Note: the PDK is modified. The flow below ran on IHP SG13G2 with a modified .lib file, in which the cells' delays, pin capacitances and power were randomly rescaled. The results are therefore not those of the original IHP SG13G2. The other PDK files (.lef, .gds, wire RC) are unchanged.

`src/rtl/uart_pkg.sv`:
```
// Shared UART definitions: receive FSM state encoding and default frame
// geometry used as parameter defaults by the receive controller.
package uart_pkg;

  localparam int UART_OVERSAMPLE = 16;
  localparam int UART_DATA_BITS  = 8;

  typedef enum logic [2:0] {
    IDLE   = 3'd0,
    START  = 3'd1,
    DATA   = 3'd2,
    PARITY = 3'd3,
    STOP   = 3'd4
  } rx_state_e;

endpackage

```
`src/rtl/uart_rx_sync.sv`:
```
// Two-flop synchronizer for the raw serial line plus a falling-edge
// detector on the synchronized value. All flops reset high (idle line) so
// leaving reset never looks like a start bit.
module uart_rx_sync (
  input  logic clk,
  input  logic reset,
  input  logic i_rxd,
  output logic o_rxd_s,
  output logic o_fall
);

  logic r_meta;
  logic r_sync;
  logic r_prev;

  // Synchronize the line and keep one delayed copy for edge detection.
  always_ff @(posedge clk) begin
    if (!reset) begin
      r_meta <= 1'b1;
      r_sync <= 1'b1;
      r_prev <= 1'b1;
    end else begin
      r_meta <= i_rxd;
      r_sync <= r_meta;
      r_prev <= r_sync;
    end
  end

  assign o_rxd_s = r_sync;
  assign o_fall  = r_prev & ~r_sync;

endmodule

```
`src/rtl/uart_rx_ctrl.sv`:
```
// UART receive sequencer. Finds the start bit on the oversampled line,
// samples each data bit at mid-bit and strobes it into the external
// shift register, then checks the stop bit and reports frame completion.
// Optional feature macro: UART_RX_PARITY_EN adds an even-parity bit after
// the data bits and the o_parity_err output.
//
// state  | meaning
// IDLE   | waiting for a falling edge on the synchronized line (needs arm)
// START  | counting to mid start bit to reject glitches
// DATA   | sampling DATA_BITS data bits, one shift strobe each
// PARITY | sampling the parity bit (UART_RX_PARITY_EN only)
// STOP   | sampling the stop bit, then rx_done
module uart_rx_ctrl
  import uart_pkg::*;
#(
  parameter int OVERSAMPLE = UART_OVERSAMPLE,
  parameter int DATA_BITS  = UART_DATA_BITS
) (
  input  logic clk,
  input  logic reset,
  input  logic i_baud_tick,
  input  logic i_rxd,
  output logic o_shift,
  output logic o_rx_bit,
  output logic o_rx_done,
  output logic o_frame_err,
`ifdef UART_RX_PARITY_EN
  output logic o_parity_err,
`endif
  output logic o_busy
);

  localparam int TW = $clog2(OVERSAMPLE);
  localparam int BW = $clog2(DATA_BITS + 1);

  localparam logic [TW-1:0] TC_HALF = TW'(OVERSAMPLE / 2 - 1);
  localparam logic [TW-1:0] TC_FULL = TW'(OVERSAMPLE - 1);
  localparam logic [BW-1:0] BC_LAST = BW'(DATA_BITS - 1);

  logic w_rxd_s;
  logic w_fall;

  rx_state_e       r_state;
  logic [TW-1:0]   r_tcnt;
  logic [BW-1:0]   r_bcnt;
  logic            r_arm;
`ifdef UART_RX_PARITY_EN
  logic            r_par;
`endif

  uart_rx_sync u_sync (
    .clk     (clk),
    .reset   (reset),
    .i_rxd   (i_rxd),
    .o_rxd_s (w_rxd_s),
    .o_fall  (w_fall)
  );

  // Frame sequencer; every output is registered here and the strobes
  // default low so they last exactly one cycle.
  always_ff @(posedge clk) begin
    if (!reset) begin
      r_state     <= IDLE;
      r_tcnt      <= '0;
      r_bcnt      <= '0;
      r_arm       <= 1'b1;
      o_shift     <= 1'b0;
      o_rx_bit    <= 1'b1;
      o_rx_done   <= 1'b0;
      o_frame_err <= 1'b0;
      o_busy      <= 1'b0;
`ifdef UART_RX_PARITY_EN
      r_par        <= 1'b0;
      o_parity_err <= 1'b0;
`endif
    end else begin
      o_shift   <= 1'b0;
      o_rx_done <= 1'b0;
      case (r_state)
        IDLE: begin
          // A break leaves the receiver disarmed until the line returns high.
          if (w_rxd_s) r_arm <= 1'b1;
          if (w_fall && r_arm) begin
            r_state <= START;
            r_tcnt  <= '0;
            o_busy  <= 1'b1;
          end
        end
        START: begin
          if (i_baud_tick) begin
            if (r_tcnt == TC_HALF) begin
              r_tcnt <= '0;
              if (!w_rxd_s) begin
                r_state <= DATA;
                r_bcnt  <= '0;
`ifdef UART_RX_PARITY_EN
                r_par   <= 1'b0;
`endif
              end else begin
                r_state <= IDLE;
                o_busy  <= 1'b0;
              end
            end else begin
              r_tcnt <= r_tcnt + 1'b1;
            end
          end
        end
        DATA: begin
          if (i_baud_tick) begin
            if (r_tcnt == TC_FULL) begin
              r_tcnt   <= '0;
              o_shift  <= 1'b1;
              o_rx_bit <= w_rxd_s;
              r_bcnt   <= r_bcnt + 1'b1;
`ifdef UART_RX_PARITY_EN
              r_par    <= r_par ^ w_rxd_s;
              if (r_bcnt == BC_LAST) r_state <= PARITY;
`else
              if (r_bcnt == BC_LAST) r_state <= STOP;
`endif
            end else begin
              r_tcnt <= r_tcnt + 1'b1;
            end
          end
        end
`ifdef UART_RX_PARITY_EN
        PARITY: begin
          if (i_baud_tick) begin
            if (r_tcnt == TC_FULL) begin
              r_tcnt  <= '0;
              r_par   <= r_par ^ w_rxd_s;
              r_state <= STOP;
            end else begin
              r_tcnt <= r_tcnt + 1'b1;
            end
          end
        end
`endif
        STOP: begin
          if (i_baud_tick) begin
            if (r_tcnt == TC_FULL) begin
              r_tcnt      <= '0;
              o_rx_done   <= 1'b1;
              o_frame_err <= ~w_rxd_s;
              r_arm       <= w_rxd_s;
              r_state     <= IDLE;
              o_busy      <= 1'b0;
`ifdef UART_RX_PARITY_EN
              o_parity_err <= r_par;
`endif
            end else begin
              r_tcnt <= r_tcnt + 1'b1;
            end
          end
        end
        default: begin
          r_state <= IDLE;
          o_busy  <= 1'b0;
        end
      endcase
    end
  end

endmodule

```
`config.mk`:
```
export PLATFORM = ihp-sg13g2
export DESIGN_NAME = uart_rx_ctrl
export DESIGN_NICKNAME = d
export VERILOG_FILES = /design/src/rtl/uart_pkg.sv /design/src/rtl/uart_rx_sync.sv /design/src/rtl/uart_rx_ctrl.sv
export SDC_FILE = /design/constraint.sdc
export NUM_CORES = 1
export LEC_CHECK = 0
export BUFFER_PORTS_ARGS = -buffer_cell sg13g2_buf_2
export CELL_PAD_IN_SITES_DETAIL_PLACEMENT = 0
export CELL_PAD_IN_SITES_GLOBAL_PLACEMENT = 1
export CORE_MARGIN = 17
export CORE_UTILIZATION = 40
export CTS_CLUSTER_DIAMETER = 60
export DETAILED_ROUTE_END_ITERATION = 7
export GPL_ROUTABILITY_DRIVEN = 1
export LIB_FILES = /design/modified/sg13g2_stdcell_typ_1p20V_25C.lib
export MAX_ROUTING_LAYER = Metal4
export PLACE_DENSITY_LB_ADDON = 0.1
export RECOVER_POWER = 50
export SLEW_MARGIN = 25
export SYNTH_ARGS = -nofsm -noshare
export SYNTH_HDL_FRONTEND = slang
export SYNTH_SLANG_ARGS = --single-unit
export TNS_END_PERCENT = 100
```
`constraint.sdc`:
```
create_clock -name clk -period 1.9 [get_ports clk]
set_clock_uncertainty 0.2 [all_clocks]
set_input_delay 0.095 -clock clk [delete_from_list [all_inputs] [get_ports clk]]
set_output_delay 0.095 -clock clk [all_outputs]
set_load 0.02 [all_outputs]
```
`ihp-sg13g2_excerpts/config.mk`:
```
# Some lines of ihp-sg13g2/config.mk
# A value set with ?= is a default, which the design's own settings replace.
export DONT_USE_CELLS += \
sg13g2_lgcp_1 \
sg13g2_sighold \
sg13g2_slgcp_1 \
sg13g2_dfrbp_2
export CORE_MARGIN ?= 17.5
export PLACE_DENSITY ?= 0.65
export MIN_ROUTING_LAYER    ?= Metal2
export MAX_ROUTING_LAYER    ?= Metal5
```
`ihp-sg13g2_excerpts/tech.lef`:
```
# Some lines of ihp-sg13g2/lef/sg13g2_tech.lef
LAYER Metal1
  TYPE ROUTING ;
  DIRECTION HORIZONTAL ;
  PITCH 0.42 ;
  WIDTH 0.16 ;
END Metal1
LAYER Metal2
  TYPE ROUTING ;
  DIRECTION VERTICAL ;
  PITCH 0.48 ;
  WIDTH 0.20 ;
END Metal2
LAYER Metal3
  TYPE ROUTING ;
  DIRECTION HORIZONTAL ;
  PITCH 0.42 ;
  WIDTH 0.20 ;
END Metal3
LAYER Metal4
  TYPE ROUTING ;
  DIRECTION VERTICAL ;
  PITCH 0.48 ;
  WIDTH 0.20 ;
END Metal4
LAYER Metal5
  TYPE ROUTING ;
  DIRECTION HORIZONTAL ;
  PITCH 0.42 ;
  WIDTH 0.20 ;
END Metal5
# Some lines of ihp-sg13g2/lef/sg13g2_stdcell.lef
SITE CoreSite
  CLASS CORE ;
  SIZE 0.48 BY 3.78 ;
END CoreSite
```
`ihp-sg13g2_excerpts/setRC.tcl`:
```
# Some lines of ihp-sg13g2/setRC.tcl
# kohm/um and pF/um, for estimates until the routed wires are extracted.
set_layer_rc -layer Metal2 -resistance 2.53519E-03 -capacitance 1.69121E-04
set_layer_rc -layer Metal3 -resistance 1.54329E-03 -capacitance 1.82832E-04
set_layer_rc -layer Metal4 -resistance 6.31424E-04 -capacitance 1.66454E-04
set_layer_rc -layer Metal5 -resistance 6.84051E-04 -capacitance 8.57431E-05
set_wire_rc -signal -resistance 2.07259E-03 -capacitance 1.73072E-04
set_wire_rc -clock -resistance 2.48603E-03 -capacitance 1.44812E-04
```
`ihp-sg13g2_excerpts/modified/cells.lib`:
```
/* Modified .lib (not the original IHP SG13G2 values) */
/* Excerpt of the modified library that the flow read. It holds, for a selection of cell families,
   the type with the most total area after synthesis. It also covers part of the worst setup path
   after synthesis. Some of that path's arcs have their delay table, with only the index points near
   the path's slews and loads. The other tables are samples, cut to their first index points. Other
   cells, attributes and tables are omitted. */
/* /design/modified/sg13g2_stdcell_typ_1p20V_25C.lib (modified) */
library (sg13g2_stdcell_typ_1p20V_25C) {
  delay_model : table_lookup;
  capacitive_load_unit (1,pf);
  leakage_power_unit : "1pW";
  time_unit : "1ns";
  voltage_unit : "1V";
  input_threshold_pct_fall : 50;
  input_threshold_pct_rise : 50;
  nom_voltage : 1.2;
  output_threshold_pct_fall : 50;
  output_threshold_pct_rise : 50;
  slew_lower_threshold_pct_fall : 20;
  slew_lower_threshold_pct_rise : 20;
  slew_upper_threshold_pct_fall : 80;
  slew_upper_threshold_pct_rise : 80;
  power_lut_template (POWER_7x7ds1) {
    variable_1 : input_transition_time;
    variable_2 : total_output_net_capacitance;
  }
  lu_table_template (TIMING_DELAY_7x7ds1) {
    variable_1 : input_net_transition;
    variable_2 : total_output_net_capacitance;
  }
  power_lut_template (passive_POWER_7x1ds1) {
    variable_1 : input_transition_time;
  }
  cell (sg13g2_a21oi_1) {
    area : 9.072;
    cell_leakage_power : 97.3055;
    pin (Y) {
      direction : "output";
      function : "!((A1*A2)+B1)";
      max_capacitance : 0.3;
      timing () {
        related_pin : "A2";
        timing_sense : negative_unate;
        timing_type : combinational;
        cell_rise (TIMING_DELAY_7x7ds1) {
          index_1 ("0.0186, 0.0966, 0.174");
          index_2 ("0.001, 0.0234");
          values ( \
            "0.0604401, 0.205096", \
            "0.091437, 0.241601", \
            "0.11015, 0.272224" \
          );
        }
      }
      internal_power () {
        related_pin : "B1";
        rise_power (POWER_7x7ds1) {
          index_1 ("0.0186, 0.0966, 0.174");
          index_2 ("0.001, 0.0234, 0.039");
          values ( \
            "0.00176382, 0.00211574, 0.00208328", \
            "0.00171707, 0.00192001, 0.00195778", \
            "0.00183819, 0.0018598, 0.0019066" \
          );
        }
      }
    }
    pin (A1) {
      direction : "input";
      capacitance : 0.00340573;
    }
    pin (A2) {
      direction : "input";
      capacitance : 0.00344592;
    }
    pin (B1) {
      direction : "input";
      capacitance : 0.00325247;
    }
  }
  cell (sg13g2_and3_1) {
    area : 12.7008;
    cell_leakage_power : 65.9979;
    pin (X) {
      direction : "output";
      function : "(A*B*C)";
      max_capacitance : 0.3;
      timing () {
        related_pin : "A";
        timing_sense : positive_unate;
        timing_type : combinational;
        cell_rise (TIMING_DELAY_7x7ds1) {
          index_1 ("0.0186, 0.0966");
          index_2 ("0.001, 0.0234, 0.039");
          values ( \
            "0.0710213, 0.130751, 0.165482", \
            "0.096143, 0.156276, 0.191235" \
          );
        }
      }
    }
    pin (A) {
      direction : "input";
      capacitance : 0.00278929;
    }
    pin (B) {
      direction : "input";
      capacitance : 0.00276585;
    }
    pin (C) {
      direction : "input";
      capacitance : 0.00277473;
    }
  }
  cell (sg13g2_buf_8) {
    area : 23.5872;
    cell_leakage_power : 505.664;
    pin (X) {
      direction : "output";
      function : "A";
      max_capacitance : 2.4;
      timing () {
        related_pin : "A";
        timing_sense : positive_unate;
        timing_type : combinational;
        cell_rise (TIMING_DELAY_7x7ds1) {
          index_1 ("0.0186, 0.0966, 0.174");
          index_2 ("0.001, 0.1872");
          values ( \
            "0.0480485, 0.110691", \
            "0.0805635, 0.144218", \
            "0.101717, 0.16706" \
          );
        }
      }
    }
    pin (A) {
      direction : "input";
      capacitance : 0.00976499;
    }
  }
  cell (sg13g2_dfrbpq_1) {
    area : 48.9888;
    cell_leakage_power : 357.361;
    pin (Q) {
      direction : "output";
      function : "IQ";
      max_capacitance : 0.3;
      timing () {
        related_pin : "CLK";
        timing_sense : non_unate;
        timing_type : rising_edge;
        cell_rise (TIMING_DELAY_7x7ds1) {
          index_1 ("0.0186, 0.0966, 0.174");
          index_2 ("0.001, 0.0234");
          values ( \
            "0.203206, 0.288023", \
            "0.252048, 0.337613", \
            "0.285418, 0.370825" \
          );
        }
      }
    }
    pin (CLK) {
      direction : "input";
      capacitance : 0.00332362;
      internal_power () {
        rise_power (passive_POWER_7x1ds1) {
          index_1 ("0.0186, 0.0966, 0.174");
          values ( \
            "0.0109363, 0.0105539, 0.01058" \
          );
        }
      }
    }
    pin (D) {
      direction : "input";
      capacitance : 0.00170354;
    }
    pin (RESET_B) {
      direction : "input";
      capacitance : 0.00610399;
    }
    ff (IQ,IQN) {
      clear : "RESET_B'";
      clocked_on : "CLK";
      next_state : "D";
    }
  }
  cell (sg13g2_inv_1) {
    area : 5.4432;
    cell_leakage_power : 57.9629;
    pin (Y) {
      direction : "output";
      function : "!(A)";
      max_capacitance : 0.3;
      timing () {
        related_pin : "A";
        timing_sense : negative_unate;
        timing_type : combinational;
        cell_rise (TIMING_DELAY_7x7ds1) {
          index_1 ("0.0186, 0.0966");
          index_2 ("0.001, 0.0234, 0.039");
          values ( \
            "0.0178913, 0.0738603, 0.111479", \
            "0.0346551, 0.11082, 0.149938" \
          );
        }
      }
    }
    pin (A) {
      direction : "input";
      capacitance : 0.00387106;
    }
  }
  cell (sg13g2_mux2_1) {
    area : 18.144;
    cell_leakage_power : 160.12;
    pin (X) {
      direction : "output";
      function : "(!S*A0)+(S*A1)";
      max_capacitance : 0.3;
      timing () {
        related_pin : "A0";
        timing_sense : positive_unate;
        timing_type : combinational;
        cell_rise (TIMING_DELAY_7x7ds1) {
          index_1 ("0.0186, 0.0966, 0.174");
          index_2 ("0.001, 0.0234");
          values ( \
            "0.0863164, 0.163473", \
            "0.125117, 0.202637", \
            "0.151521, 0.230016" \
          );
        }
      }
    }
    pin (A0) {
      direction : "input";
      capacitance : 0.00369813;
    }
    pin (A1) {
      direction : "input";
      capacitance : 0.00383653;
    }
    pin (S) {
      direction : "input";
      capacitance : 0.00671691;
    }
  }
  cell (sg13g2_nand2_1) {
    area : 7.2576;
    cell_leakage_power : 64.9965;
    pin (Y) {
      direction : "output";
      function : "!(A*B)";
      max_capacitance : 0.3;
      internal_power () {
        related_pin : "B";
        rise_power (POWER_7x7ds1) {
          index_1 ("0.0186, 0.0966");
          index_2 ("0.001, 0.0234, 0.039");
          values ( \
            "0.00218669, 0.00235208, 0.00232441", \
            "0.00201568, 0.00219948, 0.00220531" \
          );
        }
      }
    }
    pin (A) {
      direction : "input";
      capacitance : 0.0032611;
    }
    pin (B) {
      direction : "input";
      capacitance : 0.00336528;
    }
  }
  cell (sg13g2_nand2b_1) {
    area : 9.072;
    pin (Y) {
      direction : "output";
      function : "!(!A_N*B)";
      max_capacitance : 0.3;
      timing () {
        related_pin : "A_N";
        timing_sense : positive_unate;
        timing_type : combinational;
        cell_rise (TIMING_DELAY_7x7ds1) {
          index_1 ("0.0186, 0.0966");
          index_2 ("0.001, 0.0234, 0.039");
          values ( \
            "0.0531317, 0.119914, 0.164306", \
            "0.0871499, 0.154515, 0.199097" \
          );
        }
      }
    }
    pin (A_N) {
      direction : "input";
      capacitance : 0.00253366;
    }
    pin (B) {
      direction : "input";
      capacitance : 0.00341867;
    }
  }
  cell (sg13g2_nand4_1) {
    area : 10.8864;
    pin (Y) {
      direction : "output";
      function : "!(A*B*C*D)";
      max_capacitance : 0.3;
      timing () {
        related_pin : "B";
        timing_sense : negative_unate;
        timing_type : combinational;
        cell_fall (TIMING_DELAY_7x7ds1) {
          index_1 ("0.0966, 0.174, 0.3294");
          index_2 ("0.001, 0.0234");
          values ( \
            "0.0990466, 0.28685", \
            "0.117847, 0.317827", \
            "0.145011, 0.374165" \
          );
        }
      }
    }
    pin (A) {
      direction : "input";
      capacitance : 0.00324426;
    }
    pin (B) {
      direction : "input";
      capacitance : 0.00340168;
    }
    pin (C) {
      direction : "input";
      capacitance : 0.00342285;
    }
    pin (D) {
      direction : "input";
      capacitance : 0.00338925;
    }
  }
  cell (sg13g2_nor2_1) {
    area : 7.2576;
    cell_leakage_power : 40.6325;
    pin (Y) {
      direction : "output";
      function : "!(A+B)";
      max_capacitance : 0.3;
      timing () {
        related_pin : "A";
        timing_sense : negative_unate;
        timing_type : combinational;
        cell_rise (TIMING_DELAY_7x7ds1) {
          index_1 ("0.0186, 0.0966, 0.174");
          index_2 ("0.001, 0.0234, 0.039");
          values ( \
            "0.0293635, 0.121042, 0.183887", \
            "0.0459274, 0.142828, 0.205885", \
            "0.0549276, 0.161837, 0.225698" \
          );
        }
      }
    }
    pin (A) {
      direction : "input";
      capacitance : 0.00456102;
    }
    pin (B) {
      direction : "input";
      capacitance : 0.00437859;
    }
  }
  cell (sg13g2_o21ai_1) {
    area : 9.072;
    cell_leakage_power : 94.98;
    pin (Y) {
      direction : "output";
      function : "!((A1+A2)*B1)";
      max_capacitance : 0.3;
      timing () {
        related_pin : "A1";
        timing_sense : negative_unate;
        timing_type : combinational;
        cell_rise (TIMING_DELAY_7x7ds1) {
          index_1 ("0.0186, 0.0966");
          index_2 ("0.001, 0.0234, 0.039");
          values ( \
            "0.0487943, 0.163248, 0.241618", \
            "0.0696043, 0.186903, 0.265481" \
          );
        }
      }
    }
    pin (A1) {
      direction : "input";
      capacitance : 0.00377614;
    }
    pin (A2) {
      direction : "input";
      capacitance : 0.00374147;
    }
    pin (B1) {
      direction : "input";
      capacitance : 0.00359479;
    }
  }
  cell (sg13g2_or4_1) {
    area : 14.5152;
    cell_leakage_power : 85.6352;
    pin (X) {
      direction : "output";
      function : "(A+B+C+D)";
      max_capacitance : 0.3;
      timing () {
        related_pin : "D";
        timing_sense : positive_unate;
        timing_type : combinational;
        cell_fall (TIMING_DELAY_7x7ds1) {
          index_1 ("0.174, 0.3294, 0.6408");
          index_2 ("0.001, 0.0234, 0.039");
          values ( \
            "0.234374, 0.341968, 0.393408", \
            "0.281383, 0.390911, 0.442704", \
            "0.34991, 0.464658, 0.516832" \
          );
        }
      }
    }
    pin (A) {
      direction : "input";
      capacitance : 0.00279488;
    }
    pin (B) {
      direction : "input";
      capacitance : 0.00269692;
    }
    pin (C) {
      direction : "input";
      capacitance : 0.00266154;
    }
    pin (D) {
      direction : "input";
      capacitance : 0.00257287;
    }
  }
  cell (sg13g2_tiehi) {
    area : 7.2576;
    cell_leakage_power : 31.9364;
    pin (L_HI) {
      direction : "output";
      function : "1";
    }
  }
}
```
The following results are with the modified .lib, not the original.
; ---- Use of the excerpt's cells after synthesis
[synth_cell_usage]
columns = lib_cell, n, total_area_um2
row1 = dfrbpq_1, 20, 979.8
row2 = nand2_1, 13, 94.3
row3 = a21oi_1, 10, 90.7
row4 = nor2_1, 12, 87.1
row5 = mux2_1, 4, 72.6
row6 = nand2b_1, 6, 54.4
row7 = buf_8, 2, 47.2
row8 = o21ai_1, 5, 45.4
row9 = and3_1, 3, 38.1
row10 = inv_1, 6, 32.7
row11 = nand4_1, 3, 32.7
row12 = or4_1, 2, 29.0
row13 = tiehi, 1, 7.3
row14 = other types (13), 38, 390.0
row15 = total, 125, 2001.2

; ---- Slew, load and delay along the worst setup path after synthesis
; Ideal clock, no wire load.
[synth_path_start]
path_type = register to register
launch_clock_arrival_ns = 0.0000
[synth_path_arcs]
columns = lib_cell, arc, edges, input_slew_ns, load_pF, cell_delay_ns
row1 = dfrbpq_1, CLK -> Q, rise -> rise, 0.0000, 0.0212, 0.2678
row2 = nand4_1, B -> Y, rise -> fall, 0.1230, 0.0142, 0.2183
row3 = or4_1, D -> X, fall -> fall, 0.1981, 0.0187, 0.3270
row4 = a21oi_1, A2 -> Y, fall -> rise, 0.1154, 0.0026, 0.1067
row5 = nand2b_1, A_N -> Y, rise -> rise, 0.0630, 0.0017, 0.0746
[synth_path_end]
arrival_ns = 0.9944
required_time_ns = 1.5456
slack_ns = 0.5512

The following results are with the modified .lib, not the original.
==> impl_metrics.env <==
export IMPL_status="completed"
export IMPL_ios=9
export IMPL_syn_to_final_growth_pct=14.1
export IMPL_dp_cells=151
export IMPL_h_tree_depth=2
export IMPL_yosysTopAreaCell="dfrbpq_1"
export IMPL_synth_common_cells="dfrbpq_1 (20), nand2_1 (13), nor2_1 (12)"
export IMPL_crit_required_ps=1710
export IMPL_taps=0
export IMPL_fin_setup_tns_ps=0
export IMPL_grt_setup_unrepaired="no"
export IMPL_finalWirelength_mm=3.26
export IMPL_ys_types=26
export IMPL_synth_area_top_cells="dfrbpq_1 (49%), nand2_1 (4.7%), a21oi_1 (4.5%)"
export IMPL_critPathArrivalTime_ps=1350
export IMPL_clock_latency_ps=160
export IMPL_period_share_pct=81.3
export IMPL_fmax_mhz=648
export IMPL_drive_gt1_share_pct=4.38
export IMPL_reg2reg_from="r_tcnt[1]$_SDFFE_PN0P_"
export IMPL_grt_pass1_vias=927
export IMPL_grt_antenna_before_repair=0
export IMPL_core_sq_mm=0.00477
export IMPL_stdcell_count=160
export IMPL_drv_fanout=0
export IMPL_maxSlewViolCount=0
export IMPL_drc=0
export IMPL_cts_sinks=20
export IMPL_yosysWarningCount=1
export IMPL_ys_dominant_reg_cell="dfrbpq_1"
export IMPL_die_w_microns=105
export IMPL_yosysMostFrequentCell="dfrbpq_1"
export IMPL_max_cap_violations=0
export IMPL_antenna_cells=0
export IMPL_synth_top_area_share_pct=49.0
export IMPL_cts_root_buf="buf_4"
export IMPL_drt_iter0_drc=97
export IMPL_grt_overflow=0
export IMPL_rows=18
export IMPL_p_leak_nw=91.2
export IMPL_postSynthCellCount=125
export IMPL_maxSlewHeadroom_pct=88.8
export IMPL_hold_start="u_sync.r_meta$_SDFF_PN1_"
export IMPL_syn_avg_cell_area_sq_um=16.0
export IMPL_path_class="flop to flop"
export IMPL_syn_area_sq_mm=0.00200
export IMPL_ant_nets=0
export IMPL_die_y_microns=105
export IMPL_grt_util_all_layers_pct=6.37
export IMPL_endpoint_kind="flop"
export IMPL_grt_pass1_wl_mm=5.36
export IMPL_tritoncts="done"
export IMPL_nFillCells=307
export IMPL_peakVddDrop_v=0.00242
export IMPL_critPathMaxFanout=6
export IMPL_synth_seq_cells=20
export IMPL_path_clk_slew_ps=30
export IMPL_final_nets=166
export IMPL_wl_per_cell_microns=20.4
export IMPL_numCtsBuffers=5
export IMPL_holdCritPathClass="flop to flop"
export IMPL_dp_hpwl_mm=2.53
export IMPL_fin_crit_ps=1540
export IMPL_grt_max_degree=9
export IMPL_finalSetupViolations=0
export IMPL_timing_critical_path_from_type="flop"
export IMPL_pwr_density_cell_mw_per_mm2=357
export IMPL_worst_pin_slew_ps=282
export IMPL_vias=933
export IMPL_seq_area_frac_synth_pct=49.0
export IMPL_io_buffers=8
export IMPL_gp_congestion=0.562
export IMPL_firstDrtPassIters=5
export IMPL_hold_violations=0
export IMPL_initial_core_util_pct=42.0
export IMPL_die_area_sq_mm=0.0110
export IMPL_via_per_inst=5.83
export IMPL_startpoint="r_tcnt[1]$_SDFFE_PN0P_"
export IMPL_clockBufferDepth=2
export IMPL_cts_resized=0
sequential cells by signal (all words and copies together), names as in the netlist:
register	count
o_rx_bit	1
o_busy	1
o_frame_err	1
o_shift	1
r_state	3
o_rx_done	1
r_tcnt	4
u_sync.r_meta	1
r_bcnt	4
r_arm	1
u_sync.r_prev	1
u_sync.o_rxd_s	1
final cells by class:
type | instances | area [sq um] | share of cell area, %
inverter | 6 | 32.7 | 1.43
sequential | 20 | 980 | 42.9
clock buffer | 5 | 72.6 | 3.18
tie | 20 | 145 | 6.35
timing repair buffer | 17 | 163 | 7.15
multi-input combinational | 92 | 891 | 39.0
power breakdown:
group	internal (W)	switching, W
clock network	0.000111	0.000101
logic	0.0000159	0.0000255
registers	0.000558	0.00000407
through the flow:
step | area (sq um) | hold slack [ps] | setup slack, ps | power, W | util (%)
floorplan | 2140 | 6.97 | 551 | 0.000596 | -
global placement | 2170 | 65.8 | 362 | 0.000604 | 45.5
detailed placement | 2170 | 75.3 | 391 | 0.000604 | 45.5
CTS | 2310 | 144 | 363 | 0.000824 | 48.4
global route | 2280 | 168 | 241 | 0.000846 | 47.9
finish | 2280 | 138 | 356 | 0.000815 | 47.9
per-layer routing:
| metal | vias up | wire, microns | global-route usage, % |
|---|---|---|---|
| Metal1 | 506 | - | - |
| Metal3 | 25 | 1450 | 7.58 |
| Metal5 | - | 0 | - |
| Metal2 | 402 | 1730 | 11.1 |
| Metal4 | 0 | 80 | 0 |
layout by cell type (no fill, tap or decap), drive strengths merged:
cell / n
a21oi: 10
and2: 2
or2: 3
nor2: 12
mux2: 4
inv: 6
or4: 2
nand3b: 1
nand2b: 6
and3: 3
dfrbpq: 20
a221oi: 3
nand4: 3
nor4: 2
a22oi: 2
nor2b: 3
dlygate4sd3: 4
tiehi: 20
nor3: 6
a21o: 3
nand2: 13
buf: 18
o21ai: 5
nand3: 9
final timing paths:
kind | endpoint | cells past startpoint | slack, ps
setup / recovery | r_arm$_SDFFE_PN1P_ | 4 | 360
hold reg to reg | u_sync.o_rxd_s$_SDFF_PN1_ | 1 | 140
setup reg to reg | r_arm$_SDFFE_PN1P_ | 4 | 360
hold / removal | u_sync.o_rxd_s$_SDFF_PN1_ | 1 | 140
what timing repair did:
item,4_1_cts,5_1_grt
setup buffers,0,0
hold endpoints to repair,5,0
hold buffers,4,0
endpoints found under the setup margin,0,0
critical path: stages (launching register included):
cell	delay, ps
dfrbpq_1	310
nand4_1	300
or4_1	390
a21oi_1	120
nand2b_1	80
cells by family after synthesis:
group | Yosys count | share of synthesized area (%)
AO/OA/AOI/OAI | 23 | 12.0
other | 1 | 0.363
multiplexers | 4 | 3.63
flip-flops | 20 | 49.0
buffers and inverters | 12 | 5.62
AND/OR/NAND/NOR | 65 | 29.5
(Power assumes the default switching activity.)
